**config.mk**
```make
export PLATFORM = ihp-sg13g2
export DESIGN_NAME = adc_scan_sequencer
export DESIGN_NICKNAME = d
export VERILOG_FILES = /design/src/rtl/adc_scan_pkg.sv /design/src/rtl/scan_fifo.sv /design/src/rtl/adc_scan_sequencer.sv
export SDC_FILE = /design/constraint.sdc
export NUM_CORES = 1
export LEC_CHECK = 0
export BUFFER_PORTS_ARGS = -buffer_cell sg13g2_buf_4
export CAP_MARGIN = 0
export CORE_MARGIN = 20
export CORE_UTILIZATION = 59
export CTS_CLUSTER_DIAMETER = 30
export CTS_CLUSTER_SIZE = 5
export DETAILED_ROUTE_END_ITERATION = 10
export PLACE_DENSITY = 0.8
export RECOVER_POWER = 50
export SYNTH_ARGS = -nofsm -noshare
export SYNTH_HDL_FRONTEND = slang
export SYNTH_SLANG_ARGS = --single-unit
```
**constraint.sdc**
```tcl
create_clock -name clk -period 6.5 [get_ports clk]
set_clock_uncertainty 0.2 [all_clocks]
set_input_delay 0.325 -clock clk [delete_from_list [all_inputs] [get_ports clk]]
set_output_delay 0.325 -clock clk [all_outputs]
set_load 0.02 [all_outputs]
```
**src/rtl/adc_scan_pkg.sv**
```systemverilog
// Shared constants, state encoding and helpers for the ADC scan sequencer.
package adc_scan_pkg;

  // Output word layout: {sof, ch[2:0], sample[11:0]}
  localparam int WORD_W   = 16;
  localparam int SOF_BIT  = 15;
  localparam int CH_MSB   = 14;
  localparam int CH_LSB   = 12;
  localparam int DATA_MSB = 11;

  // Shortest usable scan period; smaller programmed values are clamped to this
  localparam int MIN_PERIOD = 2;

  // FSM state encoding
  localparam logic [2:0] ST_IDLE      = 3'd0;
  localparam logic [2:0] ST_WAIT_TICK = 3'd1;
  localparam logic [2:0] ST_SEEK      = 3'd2;
  localparam logic [2:0] ST_START     = 3'd3;
  localparam logic [2:0] ST_WAIT_DONE = 3'd4;

  typedef enum logic [2:0] {
    S_IDLE      = ST_IDLE,
    S_WAIT_TICK = ST_WAIT_TICK,
    S_SEEK      = ST_SEEK,
    S_START     = ST_START,
    S_WAIT_DONE = ST_WAIT_DONE
  } state_t;

  // Lowest enabled channel at or above cursor. Result bit 3 = found,
  // bits 2:0 = channel. A cursor of 8 (scan wrapped) never finds anything.
  function automatic logic [3:0] find_next(input logic [7:0] mask, input logic [3:0] cursor);
    logic [3:0] res;
    res = 4'd0;
    for (int i = 7; i >= 0; i--) begin
      if (mask[i] && (4'(i) >= cursor)) begin
        res = {1'b1, 3'(i)};
      end
    end
    return res;
  endfunction

  // Assemble a result word from its fields
  function automatic logic [WORD_W-1:0] pack_word(input logic sof, input logic [2:0] ch,
                                                  input logic [DATA_MSB:0] sample);
    logic [WORD_W-1:0] w;
    w                 = '0;
    w[SOF_BIT]        = sof;
    w[CH_MSB:CH_LSB]  = ch;
    w[DATA_MSB:0]     = sample;
    return w;
  endfunction

endpackage

```
**src/rtl/scan_fifo.sv**
```systemverilog
// First-word-fall-through FIFO for tagged ADC result words. The head word is
// read combinationally so a push into an empty FIFO is visible next cycle.
// A push while full is accepted only if a pop happens in the same cycle.
module scan_fifo
  import adc_scan_pkg::*;
#(
  parameter int WIDTH = WORD_W,
  parameter int DEPTH = 16
) (
  input  logic             clk,
  input  logic             rst_n,
  input  logic             i_push,
  input  logic [WIDTH-1:0] i_push_data,
  input  logic             i_pop,
  output logic [WIDTH-1:0] o_data,
  output logic             o_full,
  output logic             o_empty
);

  localparam int AW = $clog2(DEPTH);
  localparam logic [AW-1:0] PTR_ONE  = AW'(1);
  localparam logic [AW:0]   CNT_ONE  = (AW+1)'(1);
  localparam logic [AW:0]   CNT_FULL = (AW+1)'(DEPTH);

  logic [WIDTH-1:0] r_mem [DEPTH];
  logic [AW-1:0]    r_wr_ptr;
  logic [AW-1:0]    r_rd_ptr;
  logic [AW:0]      r_count;
  logic             w_pop_ok;
  logic             w_push_ok;

  assign o_empty   = (r_count == '0);
  assign o_full    = (r_count == CNT_FULL);
  assign w_pop_ok  = i_pop && !o_empty;
  assign w_push_ok = i_push && (!o_full || w_pop_ok);

  // Storage array, written on accepted pushes only
  always_ff @(posedge clk) begin
    if (w_push_ok) begin
      r_mem[r_wr_ptr] <= i_push_data;
    end
  end

  // Pointers and occupancy; pointers wrap naturally since DEPTH is a power of two
  always_ff @(posedge clk or negedge rst_n) begin
    if (!rst_n) begin
      r_wr_ptr <= '0;
      r_rd_ptr <= '0;
      r_count  <= '0;
    end else begin
      if (w_push_ok) begin
        r_wr_ptr <= r_wr_ptr + PTR_ONE;
      end
      if (w_pop_ok) begin
        r_rd_ptr <= r_rd_ptr + PTR_ONE;
      end
      case ({w_push_ok, w_pop_ok})
        2'b10:   r_count <= r_count + CNT_ONE;
        2'b01:   r_count <= r_count - CNT_ONE;
        default: r_count <= r_count;
      endcase
    end
  end

  // Head word; forced to zero when empty so the output is clean after reset
  assign o_data = o_empty ? '0 : r_mem[r_rd_ptr];

endmodule

```
**src/rtl/adc_scan_sequencer.sv**
```systemverilog
// Periodic channel scanner in front of the adc128s022 controller. Paces scans
// over a latched channel mask, issues one conversion per enabled channel,
// tags each result with channel and start-of-scan, and queues it in a FWFT FIFO.
module adc_scan_sequencer
  import adc_scan_pkg::*;
#(
  parameter int FIFO_DEPTH   = 16,
  parameter int PERIOD_W     = 24,
  parameter int DONE_TIMEOUT = 1024
) (
  input  logic                clk,
  input  logic                rst_n,
  input  logic                i_en,
  input  logic [7:0]          i_ch_mask,
  input  logic [PERIOD_W-1:0] i_scan_period,
  input  logic                i_clr,
  output logic                o_cv_go,
  output logic [2:0]          o_chx,
  input  logic                i_adc_done,
  input  logic [11:0]         i_adc_data,
  output logic [15:0]         o_out_data,
  output logic                o_out_valid,
  input  logic                i_out_ready,
  output logic                o_err_ovf,
  output logic                o_err_late,
  output logic                o_err_tmo
);

  localparam int TMO_W = (DONE_TIMEOUT > 2) ? $clog2(DONE_TIMEOUT) : 1;
  localparam logic [TMO_W-1:0]    TMO_LAST = TMO_W'(DONE_TIMEOUT - 1);
  localparam logic [TMO_W-1:0]    TMO_ONE  = TMO_W'(1);
  localparam logic [PERIOD_W-1:0] P_MIN    = PERIOD_W'(MIN_PERIOD);
  localparam logic [PERIOD_W-1:0] P_ONE    = PERIOD_W'(1);

  state_t              r_state;
  state_t              w_state_next;
  logic [PERIOD_W-1:0] r_timer;
  logic [PERIOD_W-1:0] w_period;
  logic                w_tick;
  logic [7:0]          r_mask;
  logic [3:0]          r_cursor;
  logic [2:0]          r_chx;
  logic                r_sof_pend;
  logic [TMO_W-1:0]    r_tmo_cnt;
  logic [3:0]          w_seek;
  logic                w_found;
  logic                w_tmo_hit;
  logic                w_push;
  logic                w_tmo_fire;
  logic                w_scan_start;
  logic                w_pop;
  logic                w_full;
  logic                w_empty;
  logic [15:0]         w_push_word;
  logic                r_err_ovf;
  logic                r_err_late;
  logic                r_err_tmo;

  // Effective period with the lower clamp applied
  assign w_period = (i_scan_period < P_MIN) ? P_MIN : i_scan_period;
  assign w_tick   = i_en && (r_timer >= (w_period - P_ONE));

  // Free-running period timer, held at zero while disabled
  always_ff @(posedge clk or negedge rst_n) begin
    if (!rst_n) begin
      r_timer <= '0;
    end else if (!i_en || w_tick) begin
      r_timer <= '0;
    end else begin
      r_timer <= r_timer + P_ONE;
    end
  end

  assign w_seek    = find_next(r_mask, r_cursor);
  assign w_found   = w_seek[3];
  assign w_tmo_hit = (r_tmo_cnt == TMO_LAST);

  // FSM state register
  always_ff @(posedge clk or negedge rst_n) begin
    if (!rst_n) begin
      r_state <= S_IDLE;
    end else begin
      r_state <= w_state_next;
    end
  end

  // FSM next-state and per-state strobes
  always_comb begin
    w_state_next = r_state;
    w_push       = 1'b0;
    w_tmo_fire   = 1'b0;
    w_scan_start = 1'b0;
    case (r_state)
      S_IDLE: begin
        if (i_en) begin
          w_state_next = S_WAIT_TICK;
        end
      end
      S_WAIT_TICK: begin
        if (!i_en) begin
          w_state_next = S_IDLE;
        end else if (w_tick) begin
          w_state_next = S_SEEK;
          w_scan_start = 1'b1;
        end
      end
      S_SEEK: begin
        // Dropping en ends the scan here; the in-flight result was already taken
        if (!i_en) begin
          w_state_next = S_IDLE;
        end else if (w_found) begin
          w_state_next = S_START;
        end else begin
          w_state_next = S_WAIT_TICK;
        end
      end
      S_START: begin
        w_state_next = S_WAIT_DONE;
      end
      S_WAIT_DONE: begin
        // A result on the last allowed cycle still wins over the timeout
        if (i_adc_done) begin
          w_push       = 1'b1;
          w_state_next = S_SEEK;
        end else if (w_tmo_hit) begin
          w_tmo_fire   = 1'b1;
          w_state_next = S_SEEK;
        end
      end
      default: begin
        w_state_next = S_IDLE;
      end
    endcase
  end

  // Scan context: latched mask, cursor, selected channel, sof marker, timeout count
  always_ff @(posedge clk or negedge rst_n) begin
    if (!rst_n) begin
      r_mask     <= '0;
      r_cursor   <= '0;
      r_chx      <= '0;
      r_sof_pend <= 1'b0;
      r_tmo_cnt  <= '0;
    end else begin
      if (w_scan_start) begin
        r_mask     <= i_ch_mask;
        r_cursor   <= '0;
        r_sof_pend <= 1'b1;
      end
      if ((r_state == S_SEEK) && i_en && w_found) begin
        r_chx <= w_seek[2:0];
      end
      if (r_state == S_START) begin
        r_tmo_cnt <= '0;
      end else if (r_state == S_WAIT_DONE) begin
        r_tmo_cnt <= r_tmo_cnt + TMO_ONE;
      end
      if (w_push) begin
        r_sof_pend <= 1'b0;
      end
      // Cursor value 8 means the scan has wrapped and SEEK will find nothing
      if (w_push || w_tmo_fire) begin
        r_cursor <= {1'b0, r_chx} + 4'd1;
      end
    end
  end

  assign w_push_word = pack_word(r_sof_pend, r_chx, i_adc_data);
  assign w_pop       = !w_empty && i_out_ready;

  // Sticky error flags; a set in the same cycle as clr wins
  always_ff @(posedge clk or negedge rst_n) begin
    if (!rst_n) begin
      r_err_ovf  <= 1'b0;
      r_err_late <= 1'b0;
      r_err_tmo  <= 1'b0;
    end else begin
      if (w_push && w_full && !w_pop) begin
        r_err_ovf <= 1'b1;
      end else if (i_clr) begin
        r_err_ovf <= 1'b0;
      end
      if (w_tick && (r_state != S_WAIT_TICK)) begin
        r_err_late <= 1'b1;
      end else if (i_clr) begin
        r_err_late <= 1'b0;
      end
      if (w_tmo_fire) begin
        r_err_tmo <= 1'b1;
      end else if (i_clr) begin
        r_err_tmo <= 1'b0;
      end
    end
  end

  scan_fifo #(
    .WIDTH (WORD_W),
    .DEPTH (FIFO_DEPTH)
  ) u_fifo (
    .clk         (clk),
    .rst_n       (rst_n),
    .i_push      (w_push),
    .i_push_data (w_push_word),
    .i_pop       (i_out_ready),
    .o_data      (o_out_data),
    .o_full      (w_full),
    .o_empty     (w_empty)
  );

  assign o_cv_go     = (r_state == S_START);
  assign o_chx       = r_chx;
  assign o_out_valid = !w_empty;
  assign o_err_ovf   = r_err_ovf;
  assign o_err_late  = r_err_late;
  assign o_err_tmo   = r_err_tmo;

endmodule

```
Word-level counts from Yosys, hierarchy flattened
Memories as Yosys holds them, arrays and structs flattened.
Cells that the tools add are included.
{"block": "totals", "reg_bits": 69, "latchBits": 0, "ram_bits": 256, "mem_bits_ro": 0, "input_bits": 50, "output_inout_bits": 24, "elab_cells": 117, "n_memories": 1}
{"block": "op_classes", "add_sub_neg": 8, "mul": 0, "div_mod_pow": 0, "order_cmp": 10, "eq_ne": 12, "shifts": 0, "muxes": 40, "bitwise": 0, "reduce_logical": 33}
{"name": "u_fifo.r_mem", "depth": 16, "width": 16, "read_ports": 1, "rd_clocked_by_memory_dff": 0, "write_ports": 1, "line_no": "scan_fifo.sv:25", "rtl": "logic [WIDTH-1:0] r_mem [DEPTH];"}
{"operator": "2-to-1 mux 24 bit", "n": 2}
{"operator": "2-to-1 mux 4 bit", "n": 10}
{"operator": "adder 24 x 1 -> 24 bit, second input constant", "n": 1}
{"operator": ">= comparator 24 bit", "n": 1}
{"operator": "< comparator 24 x 2 -> 1 bit, second input constant", "n": 1}
{"operator": "subtractor 24 x 1 -> 24 bit, second input constant", "n": 1}
{"operator": "2-to-1 mux 10 bit", "n": 2}
{"operator": ">= comparator 3 x 4 -> 1 bit, first input constant", "n": 4}
{"operator": "logical AND 1 bit", "n": 16}
{"operator": "2-to-1 mux 1 bit", "n": 16}
{"operator": "2-to-1 mux 16 bit", "n": 1}
{"operator": "2-to-1 mux 3 bit", "n": 5}
{"operator": "one-hot mux 3 bit (5 select lines)", "n": 1}
{"operator": "nonzero test 2 bit", "n": 7}
{"operator": "adder 10 x 1 -> 10 bit, second input constant", "n": 1}
{"operator": "equality test 10 bit, second input constant", "n": 1}
{"operator": "one-hot mux 5 bit (2 select lines)", "n": 1}
{"operator": "adder 4 x 1 -> 4 bit, second input constant", "n": 2}
{"operator": ">= comparator 1 x 4 -> 1 bit, first input constant", "n": 2}
{"operator": ">= comparator 2 x 4 -> 1 bit, first input constant", "n": 2}
{"operator": "equality test 3 x 2 -> 1 bit, second input constant", "n": 2}
{"operator": "!= test 3 bit, second input constant", "n": 2}
{"operator": "adder 5 x 1 -> 5 bit, second input constant", "n": 1}
{"operator": "equality test 5 bit, second input constant", "n": 1}
{"operator": "other kinds (14)", "n": 20}

Longest topological paths before layout
Gate-level depths: netlist (run 1).
{"block": "logic_depth", "word_depth": 13, "mapped_depth": 17, "mapped_depth_nobuf": 10}

By module
From an unflattened synthesis (run 1), not the netlist that was laid out.
{"block": "hier_totals", "cells_unflattened": 1395, "hier_area_um2": 31070.6}
{"mod": "scan_fifo", "n_inst": 1, "cells_per_inst": 842, "area_each_um2": 23227.3, "seq_area_each_um2": 13178.0}
{"mod": "adc_scan_sequencer", "n_inst": 1, "cells_per_inst": 553, "area_each_um2": 7843.3, "seq_area_each_um2": 2743.4}

Worst setup path after synthesis (run 1)
Ideal clock, no wire load.
{"block": "synth_path", "path_kind": "input to register", "startpoint": "input port i_scan_period[4]", "endpoint": "register r_mask[3]", "setup_ns": 0.122, "arrival_time_ns": 2.041, "required_ns": 6.178, "slack_ns": 4.138, "cell_stages": 16, "path_buffers": 6, "path_cell_list": "buf_4 > nor4_2 > buf_4 > nand4_1 > buf_1 > nand3b_1 > and3_1 > nor4_2 > nand3b_1 > nor4_2 > a221oi_1 > buf_4 > nor2b_2 > buf_8 > buf_16 > mux2_1"}
{"block": "synth_via", "elab_chain_cells": 8}
{"element": "from (decl)", "line_no": "adc_scan_sequencer.sv:15", "rtl": "input logic [PERIOD_W-1:0] i_scan_period,"}
{"element": "< comparator 24 x 2 -> 1 bit", "line_no": "adc_scan_sequencer.sv:60", "rtl": "assign w_period = (i_scan_period < P_MIN) ? P_MIN : i_scan_period;"}
{"element": "2-to-1 mux 24 bit *", "line_no": "adc_scan_sequencer.sv:60"}
{"element": "subtractor 24 x 1 -> 24 bit *", "line_no": "adc_scan_sequencer.sv:61", "rtl": "assign w_tick = i_en && (r_timer >= (w_period - P_ONE));"}
{"element": ">= comparator 24 bit *", "line_no": "adc_scan_sequencer.sv:61"}
{"element": "logical AND 1 bit *", "line_no": "adc_scan_sequencer.sv:61"}
{"element": "2-to-1 mux 1 bit *", "line_no": "adc_scan_sequencer.sv:102", "rtl": "end else if (w_tick) begin"}
{"element": "2-to-1 mux 1 bit *", "line_no": "adc_scan_sequencer.sv:100", "rtl": "if (!i_en) begin"}
{"element": "2-to-1 mux 1 bit *", "line_no": "adc_scan_sequencer.sv:93", "rtl": "case (r_state)"}
{"element": "to (signal assigned)", "line_no": "adc_scan_sequencer.sv:146", "rtl": "r_mask <= i_ch_mask;"}
{"element": "to (decl)", "line_no": "adc_scan_sequencer.sv:40", "rtl": "logic [7:0] r_mask;"}
Mark *: on every way between the ends. The rest lies on a longest branch, timed or not.
A chain may end at the register's enable or synchronous reset.

Final worst setup path (run 1)
{"block": "layout_path", "startpoint": "register u_fifo.r_rd_ptr[0]", "endpoint": "output port o_out_data[9]"}
{"block": "layout_via", "elab_chain_cells": 2}
{"element": "from (decl)", "line_no": "scan_fifo.sv:27", "rtl": "logic [AW-1:0] r_rd_ptr;"}
{"element": "from (signal assigned)", "line_no": "scan_fifo.sv:55", "rtl": "r_rd_ptr <= r_rd_ptr + PTR_ONE;"}
{"element": "memory read (16 x 16 bit)"}
{"element": "2-to-1 mux 16 bit", "line_no": "scan_fifo.sv:66", "rtl": "assign o_data = o_empty ? '0 : r_mem[r_rd_ptr];"}
{"element": "to (decl)", "line_no": "adc_scan_sequencer.sv:21", "rtl": "output logic [15:0] o_out_data,"}
Every way passes these cells.

==> impl_results.md, run 1 <==
- Status: finished with violations
- Failing checks: max-fanout violations
- Hold_sp: i_adc_data[5]
- CTS tree: done
- Setup crit end kind: output pin
- Worst Max-Slew Pin Slew: roughly 650 ps
- Crit path launch: u_fifo.r_rd_ptr[0]
- CP top delay family: buffers and inverters
- Slowest stage delay, CP: 430 ps
- PwrDens: 200 mW/mm^2
- CTS H-tree lvls: 4
- DR iter-0 viols: 672
- Reg2Reg Depth: 11
- Top-area cell type share of the netlist area: 0.518
- CTS max path bufs: 3
- WP buf/inv: 5
- Reg2reg end: r_timer[23]
- Clock buffer count from CTS: 101
- Final Cell Area: between 0.03 and 0.04 mm^2
- Dpl ws: 3300 ps
- Sequential area share after synthesis: 0.518
- Die X: 268 um
- Share of cells above drive strength 1: 0.118
- Area Growth Syn to Fin: 25.3%
- Max-fanout violation count: 1
- Unique cell type count in the Yosys netlist: 36
- Slew Viols, Final: 0
- RSZ-0062 raised after global routing: no
- Nets@finish: about 1,800
- Leading area contributor after synthesis: dfrbpq_1
- Mapped Cells: 1,396
- Ys Warns: 1
- Fin Setup TNS: 0 ps
- Vias in the first global route: ~12,000
- CP cell instances: buf_1 > buf_1 > buf_1 > buf_1 > mux4_1 > mux4_1 > and2_1 > buf_4
- Drt total wl: about 59 mm
- CP Class: reg2out
- Metal4 wire len: ~1.9 mm
- Post-route setup slack: 3110 ps
- Post-DP Area: between 0.03 and 0.04 mm^2
- Synth Register Bits: approximately 330
- Metal3 wire len: ~24 mm
- Final core occ: 0.757
- Hold Crit Class: in2reg
- Die Span Y: approximately 270 um
- Drt first pass iters: 5
- Grt ovf: 0
- Initial Utilization: 0.604
- Top cells by area, synth: dfrbpq_1 52%, mux2_1 15%, mux4_1 9.9%
- Port buffer count: 73
- Diodes inserted: 0
- Hpwl dp: 38.5 mm
- Ports: 74
- Core Region: 0.0508 mm^2
- Die footprint: 0.0719 mm^2
- Site Rows: between 50 and 60
- Clk slew on worst S/H paths: 20 ps
- Final ANT Viol Nets: 0
- Max cap viols: 0
- Hold Path Cell Cnt: 3
- CP arrival: roughly 2900 ps
- First-pass GRT wire length: 90.6 mm
- Peak supply drop: 3.38 mV
- R2r setup slk: 3850 ps
- Root buffer cell: buf_8
- Residual DRC: 0
- Placer Congestion: ~0.5
- Fillers: ~1,800
- Worst Setup Start Kind: flip-flop
- Total clock sinks: about 330
- Worst-Skew Late Latency: 410 ps
- Largest net degree at the start of global routing: 17
- Final worst path period share: 0.521
- Per-cell routed wire length: 32.3 um
- Placed cells: 1,654
- Worst endpoint required time: 5970 ps
- Hold Slack: 75.7 ps
- Worst relative slew slack: 0.741
- CP Max Fanout: 8
- Fmax: a little under 300 MHz
- Final Critical Period: 3390 ps
- Via density: 6.39
- Endpoints failing setup: 0
- Initial antenna violation count: 0
- Worst Hold Endpoint: u_fifo.r_mem[15][5]
- WL Metal2: 33.5 mm
- Slowest-stage cell, CP: buf_1
- Leakage: 1130 nW
- Final hold viol count: 0
- Power Total: 7.70 mW
- Top cell by count, worst path: buf_1
- DR vias: 11,671
- Cell Area, Synth: about 0.031 mm^2
- Reg2reg start: r_timer[0]
- GRT Resource Usage Total: 0.107
- Syn Area/Cell: around 22 um^2
- # Taps: 0
- Non-filler cells, final: 1,827
[routing by layer]
layer / up-vias / part of all wire / global-route usage
Metal5: - / 0.00030 / 0
Metal4: 6 / 0.032 / 0.00238
Metal3: 286 / 0.40 / 0.155
Metal2: 5552 / 0.57 / 0.285
Metal1: 5827 / - / -
[where the power goes]
part	switching (mW)	internal, mW
Clock	0.906	2.62
Combinational	0.404	0.697
Sequential	0.116	2.96
[cell type report]
type | instances | area (um^2) | share of cell area
clock inverters | 32 | 203 | 0.00528
multi-input cells | 846 | 12900 | 0.334
inverters | 38 | 207 | 0.00537
flip-flops and latches | 325 | 15900 | 0.413
tie cells | 256 | 1860 | 0.0482
clock buffers | 122 | 5320 | 0.138
repair buffers | 208 | 2150 | 0.0557
[worst max path at each step]
stage                          endpoint  slack (ps)  depth (start not counted)
after floorplan               r_mask[3]        4140                         16
after global placement      r_timer[12]        3510                         13
after detailed placement    r_timer[11]        3300                         13
after CTS                 o_out_data[8]        3070                          8
after global routing      o_out_data[8]        2950                          8
final                     o_out_data[9]        3110                          8
[cell usage after synthesis]
| cell | number |
|---|---|
| xnor2_1 | 35 |
| mux4_1 | 80 |
| or4_1 | 7 |
| nor3_1 | 19 |
| nand3_1 | 30 |
| nand2_1 | 55 |
| a22oi_1 | 9 |
| nor4_1 | 16 |
| dfrbpq_1 | 325 |
| a21oi_1 | 35 |
| nor2_1 | 75 |
| and4_1 | 8 |
| or3_1 | 7 |
| mux2_1 | 257 |
| a221oi_1 | 11 |
| nand3b_1 | 11 |
| tiehi | 1 |
| buf_8 | 7 |
| nand4_1 | 15 |
| nor3_2 | 6 |
| nand2b_1 | 21 |
| or2_1 | 11 |
| nor2b_2 | 1 |
| inv_1 | 38 |
| buf_16 | 2 |
| a21oi_2 | 2 |
| nor4_2 | 5 |
| a21o_1 | 8 |
| buf_1 | 115 |
| xor2_1 | 23 |
| o21ai_1 | 53 |
| and2_1 | 27 |
| buf_4 | 14 |
| nor2b_1 | 13 |
| and3_1 | 6 |
| buf_2 | 48 |
[flip-flops by register name, indices dropped and copies added, names as in the netlist]
register and count:
o_chx 3, o_err_late 1, o_err_ovf 1, o_err_tmo 1, r_cursor 4, r_mask 8
r_sof_pend 1, r_state 3, r_timer 24, r_tmo_cnt 10, u_fifo.r_count 5, u_fifo.r_mem 256
u_fifo.r_rd_ptr 4, u_fifo.r_wr_ptr 4
[cells in the final DEF, fill, tap and decap left out, drive strengths merged, types with 25 or more instances in the layout]
master	netlist	final
dfrbpq	325	325
buf	186	311
mux2	257	257
tiehi	1	256
mux4	80	80
nor2	75	75
inv	38	70
nand2	55	55
o21ai	53	53
a21oi	37	37
xnor2	35	35
nand3	30	30
and2	27	27
nor3	25	25
[tightest hold or removal path: cells and delay by family]
family	cells	cell delay (ps)
buffers and inverters	2	190
multiplexers	1	140
[repair_timing]
item | CTS | global route
gates resized for setup | 0 | 0
setup buffers | 0 | 0
setup endpoints to repair | 0 | 0
hold buffers | 19 | 0
hold endpoints to repair | 45 | 0
[cells by family after synthesis]
family,share of synthesized area
other,0.000236
AND/OR/NAND/NOR,0.102
AO/OA/AOI/OAI,0.0386
flip-flops,0.518
multiplexers,0.251
XOR/XNOR,0.0274
buffers and inverters,0.0630
No activity file was read; power rests on OpenSTA's default activity.
==> run 2, diff against run 1 <==
- ABC_AREA: default -> 1
- clock period: 6.5 -> 3.4 ns (I/O delays scaled with it)
==> impl_results.md, run 2 <==
- Initial antenna violation count: 0
- Worst endpoint required time: 3420 ps
- Root buffer cell: buf_8
- Failing checks: max-fanout violations
- Power Total: around 16 mW
- Max cap viols: 0
- Most used standard cell by instance count after synthesis: nand2_1
- Endpoints failing setup: 0
- DR iter-0 viols: 1,103
- Synth Register Bits: 325
- Final Critical Period: 3080 ps
- Nets@finish: 2,499
- Share of cells above drive strength 1: 0.0962
- Port buffer count: 73
- Diodes inserted: 0
- Via density: ~6
- Residual DRC: 0
- Die Span Y: 264 um
- Max-fanout violation count: 1
- CP Max Fanout: 8
- Leakage: 987 nW
- Drt first pass iters: 4
- Drt total wl: 66.6 mm
- Slowest stage delay, CP: 420 ps
- Per-cell routed wire length: 26.5 um
- Vias in the first global route: 14,965
- Placer Congestion: 0.541
- Fin Setup TNS: 0 ps
- Unique cell type count in the Yosys netlist: 34
- PwrDens: 410 mW/mm^2
- R2r setup slk: 320 ps
- Hpwl dp: roughly 44 mm
- Largest net degree at the start of global routing: 17
- Hold Path Cell Cnt: 7
- Fmax: roughly 320 MHz
- Cell Area, Synth: 0.0295 mm^2
- Hold Slack: around 66 ps
- Worst Setup Start Kind: flip-flop
- Ys Warns: 1
- Top flop regs: u_fifo.r_mem: 256 flops, r_timer: 24 flops, r_tmo_cnt: 10 flops
- Clock buffer count from CTS: 106
- Final hold viol count: 0
- CTS max path bufs: 3
- Area Growth Syn to Fin: 30.9%
- Worst Hold Endpoint: r_timer[22]
- Worst-Skew Late Latency: 400 ps
- Slowest-stage cell, CP: nor3_1
- Peak supply drop: approximately 11 mV
- Final worst path period share: 0.907
- Commonest cells in the netlist: 406 x nand2_1, 325 x dfrbpq_1, 285 x o21ai_1
- Die X: 264 um
- RSZ-0062 raised after global routing: no
- Syn Area/Cell: approximately 15 um^2
- Top cells by area, synth: dfrbpq_1 54%, nand2_1 10%, o21ai_1 8.8%
- CTS tree: done
- Worst relative slew slack: 0.688
- Sequential area share after synthesis: 0.539
- Clk slew on worst S/H paths: roughly 20 ps
- Commonest non-fill, non-tap cells in the layout: 411 x nand2_1, 325 x dfrbpq_1, 285 x o21ai_1
- CP cell instances: inv_1 > nor3_1 > buf_1 > inv_1 > nor2_1 > inv_1 > nor3_1 > nand2_1 > nor2_1 > nand2_1 > buf_1 > o21ai_1
- Leading area contributor after synthesis: dfrbpq_1
- Total clock sinks: 325
- Status: finished with violations
- Ports: 74
- Die footprint: 0.0695 mm^2
- CTS H-tree lvls: 4
- Worst Max-Slew Pin Slew: 782 ps
- Core Region: 0.0489 mm^2
- CP Class: reg2reg
- Reg2reg end: u_fifo.r_mem[15][12]
- Site Rows: 58
- GRT Resource Usage Total: 0.124
- Reg2Reg Depth: 12
- First-pass GRT wire length: 102 mm
- Main synth FF type: dfrbpq_1
- Hold Crit Class: in2reg
- Grt ovf: 0
- DR vias: 15,320
- Top cell by count, worst path: inv_1
- Setup crit end kind: flip-flop
- Largest reg by FF count: u_fifo.r_mem
- Top-area cell type share of the netlist area: 0.539
- Max FFs per register: 256
- Resize count post-CTS: 0
- CP top delay family: simple AND/OR/NAND/NOR gates
- Hold_sp: i_scan_period[23]
- Slew Viols, Final: 0
- # Taps: 0
- WP buf/inv: 5
- Reg2reg start: r_state[2]
- CP arrival: ~3100 ps
- Final ANT Viol Nets: 0
- Most common cell after layout, fill and taps aside: nand2_1
- Initial Utilization: 0.603
- Mapped Cells: 1,932
run 2: worst max-delay path by stage:
stage | from | endpoint | slack, ps | cells after the start
finish | r_state[2] | u_fifo.r_mem[15][12] | 320 | 12
global route | r_state[2] | u_fifo.r_mem[15][12] | 70 | 12
CTS | r_state[2] | u_fifo.r_mem[15][12] | 460 | 12
detailed placement | i_scan_period[3] | r_timer[8] | 580 | 20
global placement | i_scan_period[11] | r_timer[9] | 690 | 24
floorplan | r_timer[0] | r_timer[23] | 1040 | 25
run 2: where the power goes:
group          switching (mW)  total (mW)  internal (mW)
logic                    1.80        2.75          0.946
clock network            1.79        6.90           5.11
registers               0.257        6.21           5.96
total                    3.84        15.9           12.0
run 2: cell type report:
type	count	area [um^2]
repair buffers	289	2770
inverters	105	575
fillers	1793	10300
clock inverters	48	290
flip-flops and latches	325	15900
multi-input cells	1366	11800
clock buffers	126	5410
tie cells	256	1860
run 2: cell families after synthesis:
logic type | share of synthesized area
compound gates | 0.125
xor+xnor | 0.00787
simple gates | 0.271
other cells | 0.000246
buf+inv | 0.0570
flops | 0.539
run 2: what timing repair did:
action,in CTS,in global routing
setup buffers,0,0
hold endpoints to repair,123,0
hold buffers,27,0
run 2: metal layers:
layer,global-route usage,wire length (um),part of all wire,vias to the layer above
Metal1,-,-,-,7522
Metal2,0.323,34700,0.52,7020
Metal3,0.179,26900,0.40,766
Metal4,0.0111,5010,0.075,12
Metal5,0,47,0.00071,-
run 2: metrics by stage:
stage	cell area, um^2	worst slack, ps	utilization	cells
floorplan	31400	1040	-	2187
global placement	32700	688	0.669	2314
detailed placement	32700	583	0.669	2314
CTS	38900	458	0.794	2515
global route	38600	71.1	0.790	2515
finish	38600	317	0.790	2515
run 2: tightest hold or removal path, cell delays in order:
cell and delay [ps]:
buf_4 60, nand2_1 40, nand2_1 60, o21ai_1 50, a21oi_1 60, nand3_1 130
nor3_2 50
==> run 3, diff against run 2 <==
- GPL_ROUTABILITY_DRIVEN: default -> 0
- MAX_ROUTING_LAYER: default -> Metal4
==> impl_results.md, run 3 (synthesis results as in run 2) <==
- Final core occ: 0.790
- Metal4 wire len: 5.17 mm
- Drt first pass iters: 5
- Grt ovf: 0
- Largest reg by FF count: u_fifo.r_mem
- Site Rows: 58
- Ports: 74
- CP Class: reg2reg
- Die footprint: between 0.06 and 0.07 mm^2
- Nets@finish: about 2,500
- Fillers: 1,789
- Final ANT Viol Nets: 0
- Failing checks: max-fanout violations
- Hold Path Cell Cnt: 7
- Max-fanout violation count: 1
- Fmax: 325 MHz
- # Taps: 0
- First-pass GRT wire length: 103 mm
- Initial antenna violation count: 0
- Worst Hold Endpoint: r_timer[22]
- Core Region: 0.0489 mm^2
- Commonest non-fill, non-tap cells in the layout: 410 x nand2_1, 325 x dfrbpq_1, 285 x o21ai_1
- Worst relative slew slack: 0.694
- Peak supply drop: 10.8 mV
- Initial Utilization: 0.603
- Worst endpoint required time: 3440 ps
- Power Total: 15.9 mW
- Non-filler cells, final: 2,515
- PwrDens: about 410 mW/mm^2
- Slowest-stage cell, CP: nor3_1
- Leakage: 986 nW
- Share of cells above drive strength 1: 0.0982
- CP arrival: between 3000 and 4000 ps
- CTS tree: done
- WL Metal2: 34.5 mm
- Most common cell after layout, fill and taps aside: nand2_1
- Status: finished with violations
- Root buffer cell: buf_8
- Via density: just over 6
- Diodes inserted: 0
- Top cell by count, worst path: inv_1
- Metal3 wire len: 26.9 mm
- Vias in the first global route: 15,039
- CTS max path bufs: 3
- Clk slew on worst S/H paths: 20 ps
- Max FFs per register: between 200 and 300
- Hpwl dp: 44.2 mm
- Hold Crit Class: in2reg
- Area Growth Syn to Fin: 30.9%
- Resize count post-CTS: 0
- CP Max Fanout: 8
- DR vias: between 15,000 and 20,000
- Clock buffer count from CTS: 106
- Per-cell routed wire length: 26.4 um
- Total clock sinks: 325
- Post-CTS Setup Bufs: 0
- Worst-Skew Late Latency: about 400 ps
- Top flop regs: u_fifo.r_mem: 256 flops, r_timer: 24 flops, r_tmo_cnt: 10 flops
- Port buffer count: 73
- Final hold viol count: 0
- Die Span Y: 264 um
- Largest net degree at the start of global routing: 17
- R2r setup slk: 320 ps
- Endpoints failing setup: 0
- Slew Viols, Final: 0
- Final Critical Period: 3080 ps
- Fin Setup TNS: 0 ps
- Slowest stage delay, CP: 420 ps
- CP cell instances: inv_1 > nor3_1 > buf_1 > inv_1 > nor2_1 > inv_1 > nor3_1 > nand2_1 > nor2_1 > nand2_1 > buf_1 > o21ai_1
- Worst Max-Slew Pin Slew: 768 ps
- Placed cells: 2,314
- Reg2reg start: r_state[2]
- RSZ-0062 raised after global routing: no
- Residual DRC: 0
- Die X: ~260 um
- Reg2Reg Depth: 12
- CTS H-tree lvls: 4
- GRT Resource Usage Total: 0.171
- Hold_sp: i_scan_period[23]
- Reg2reg end: u_fifo.r_mem[15][12]
- Setup crit end kind: flip-flop
- DR iter-0 viols: 972
- Max cap viols: 0
- Final worst path period share: 0.904
- Drt total wl: 66.5 mm
- Worst Setup Start Kind: flip-flop
[run 3: cell count changes in the layout (fill, tap and decap cells not counted)]
cell     previous run  this run
nor3_1             28        25
nand2_1           411       410
buf_2               1         2
nand2_2             8         9
nor3_2             11        14
buf_1             203       202
[run 3: area by class of cell]
cell class                      instances  area [um^2]  area share
Sequential cell                       325        15900       0.412
Multi-Input combinational cell       1366        11800       0.306
Clock buffer                          126         5410       0.140
Timing Repair Buffer                  289         2770      0.0716
Tie cell                              256         1860      0.0480
Inverter                              105          575      0.0149
Clock inverter                         48          290     0.00751
[run 3: critical path: cells and delay by family, from the launching register on]
| kind | cells | cell delay (ps) |
|---|---|---|
| AO/OA/AOI/OAI | 1 | 200 |
| AND/OR/NAND/NOR | 6 | 1560 |
| buffers and inverters | 5 | 740 |
| flip-flops | 1 | 200 |
[run 3: per-layer routing]
layer | vias to the layer above | share of wire | track usage
Metal5 | - | 0 | -
Metal4 | 0 | 0.078 | 0.0109
Metal3 | 799 | 0.40 | 0.179
Metal2 | 7135 | 0.52 | 0.322
Metal1 | 7520 | - | -
[run 3: through the flow]
step | area, um^2 | hold slack, ps | setup slack, ps
2_1_floorplan | 31400 | 51.2 | 1040
3_3_place_gp | 32700 | 74.2 | 688
3_5_place_dp | 32700 | 78.8 | 583
4_1_cts | 38900 | 37.5 | 458
5_1_grt | 38700 | 76.6 | 73.0
6_report | 38700 | 64.2 | 325
[run 3: timing repair]
action                     4_1_cts  5_1_grt
hold buffers                    27        0
setup endpoints to repair        0        0
hold endpoints to repair       123        0
[run 3: worst max-delay path by stage]
stage                 startpoint                    to  slack (ps)  cells after the start
2_1_floorplan         r_timer[0]           r_timer[23]        1040                     25
3_3_place_gp   i_scan_period[11]            r_timer[9]         690                     24
3_5_place_dp    i_scan_period[3]            r_timer[8]         580                     20
4_1_cts               r_state[2]  u_fifo.r_mem[15][12]         460                     12
5_1_grt               r_state[2]  u_fifo.r_mem[15][12]          70                     12
6_report              r_state[2]  u_fifo.r_mem[15][12]         320                     12
[run 3: power by group]
group / total (mW) / switching [mW] / internal [mW]
clock network: 6.90 / 1.79 / 5.11
logic: 2.75 / 1.80 / 0.946
registers: 6.21 / 0.257 / 5.96
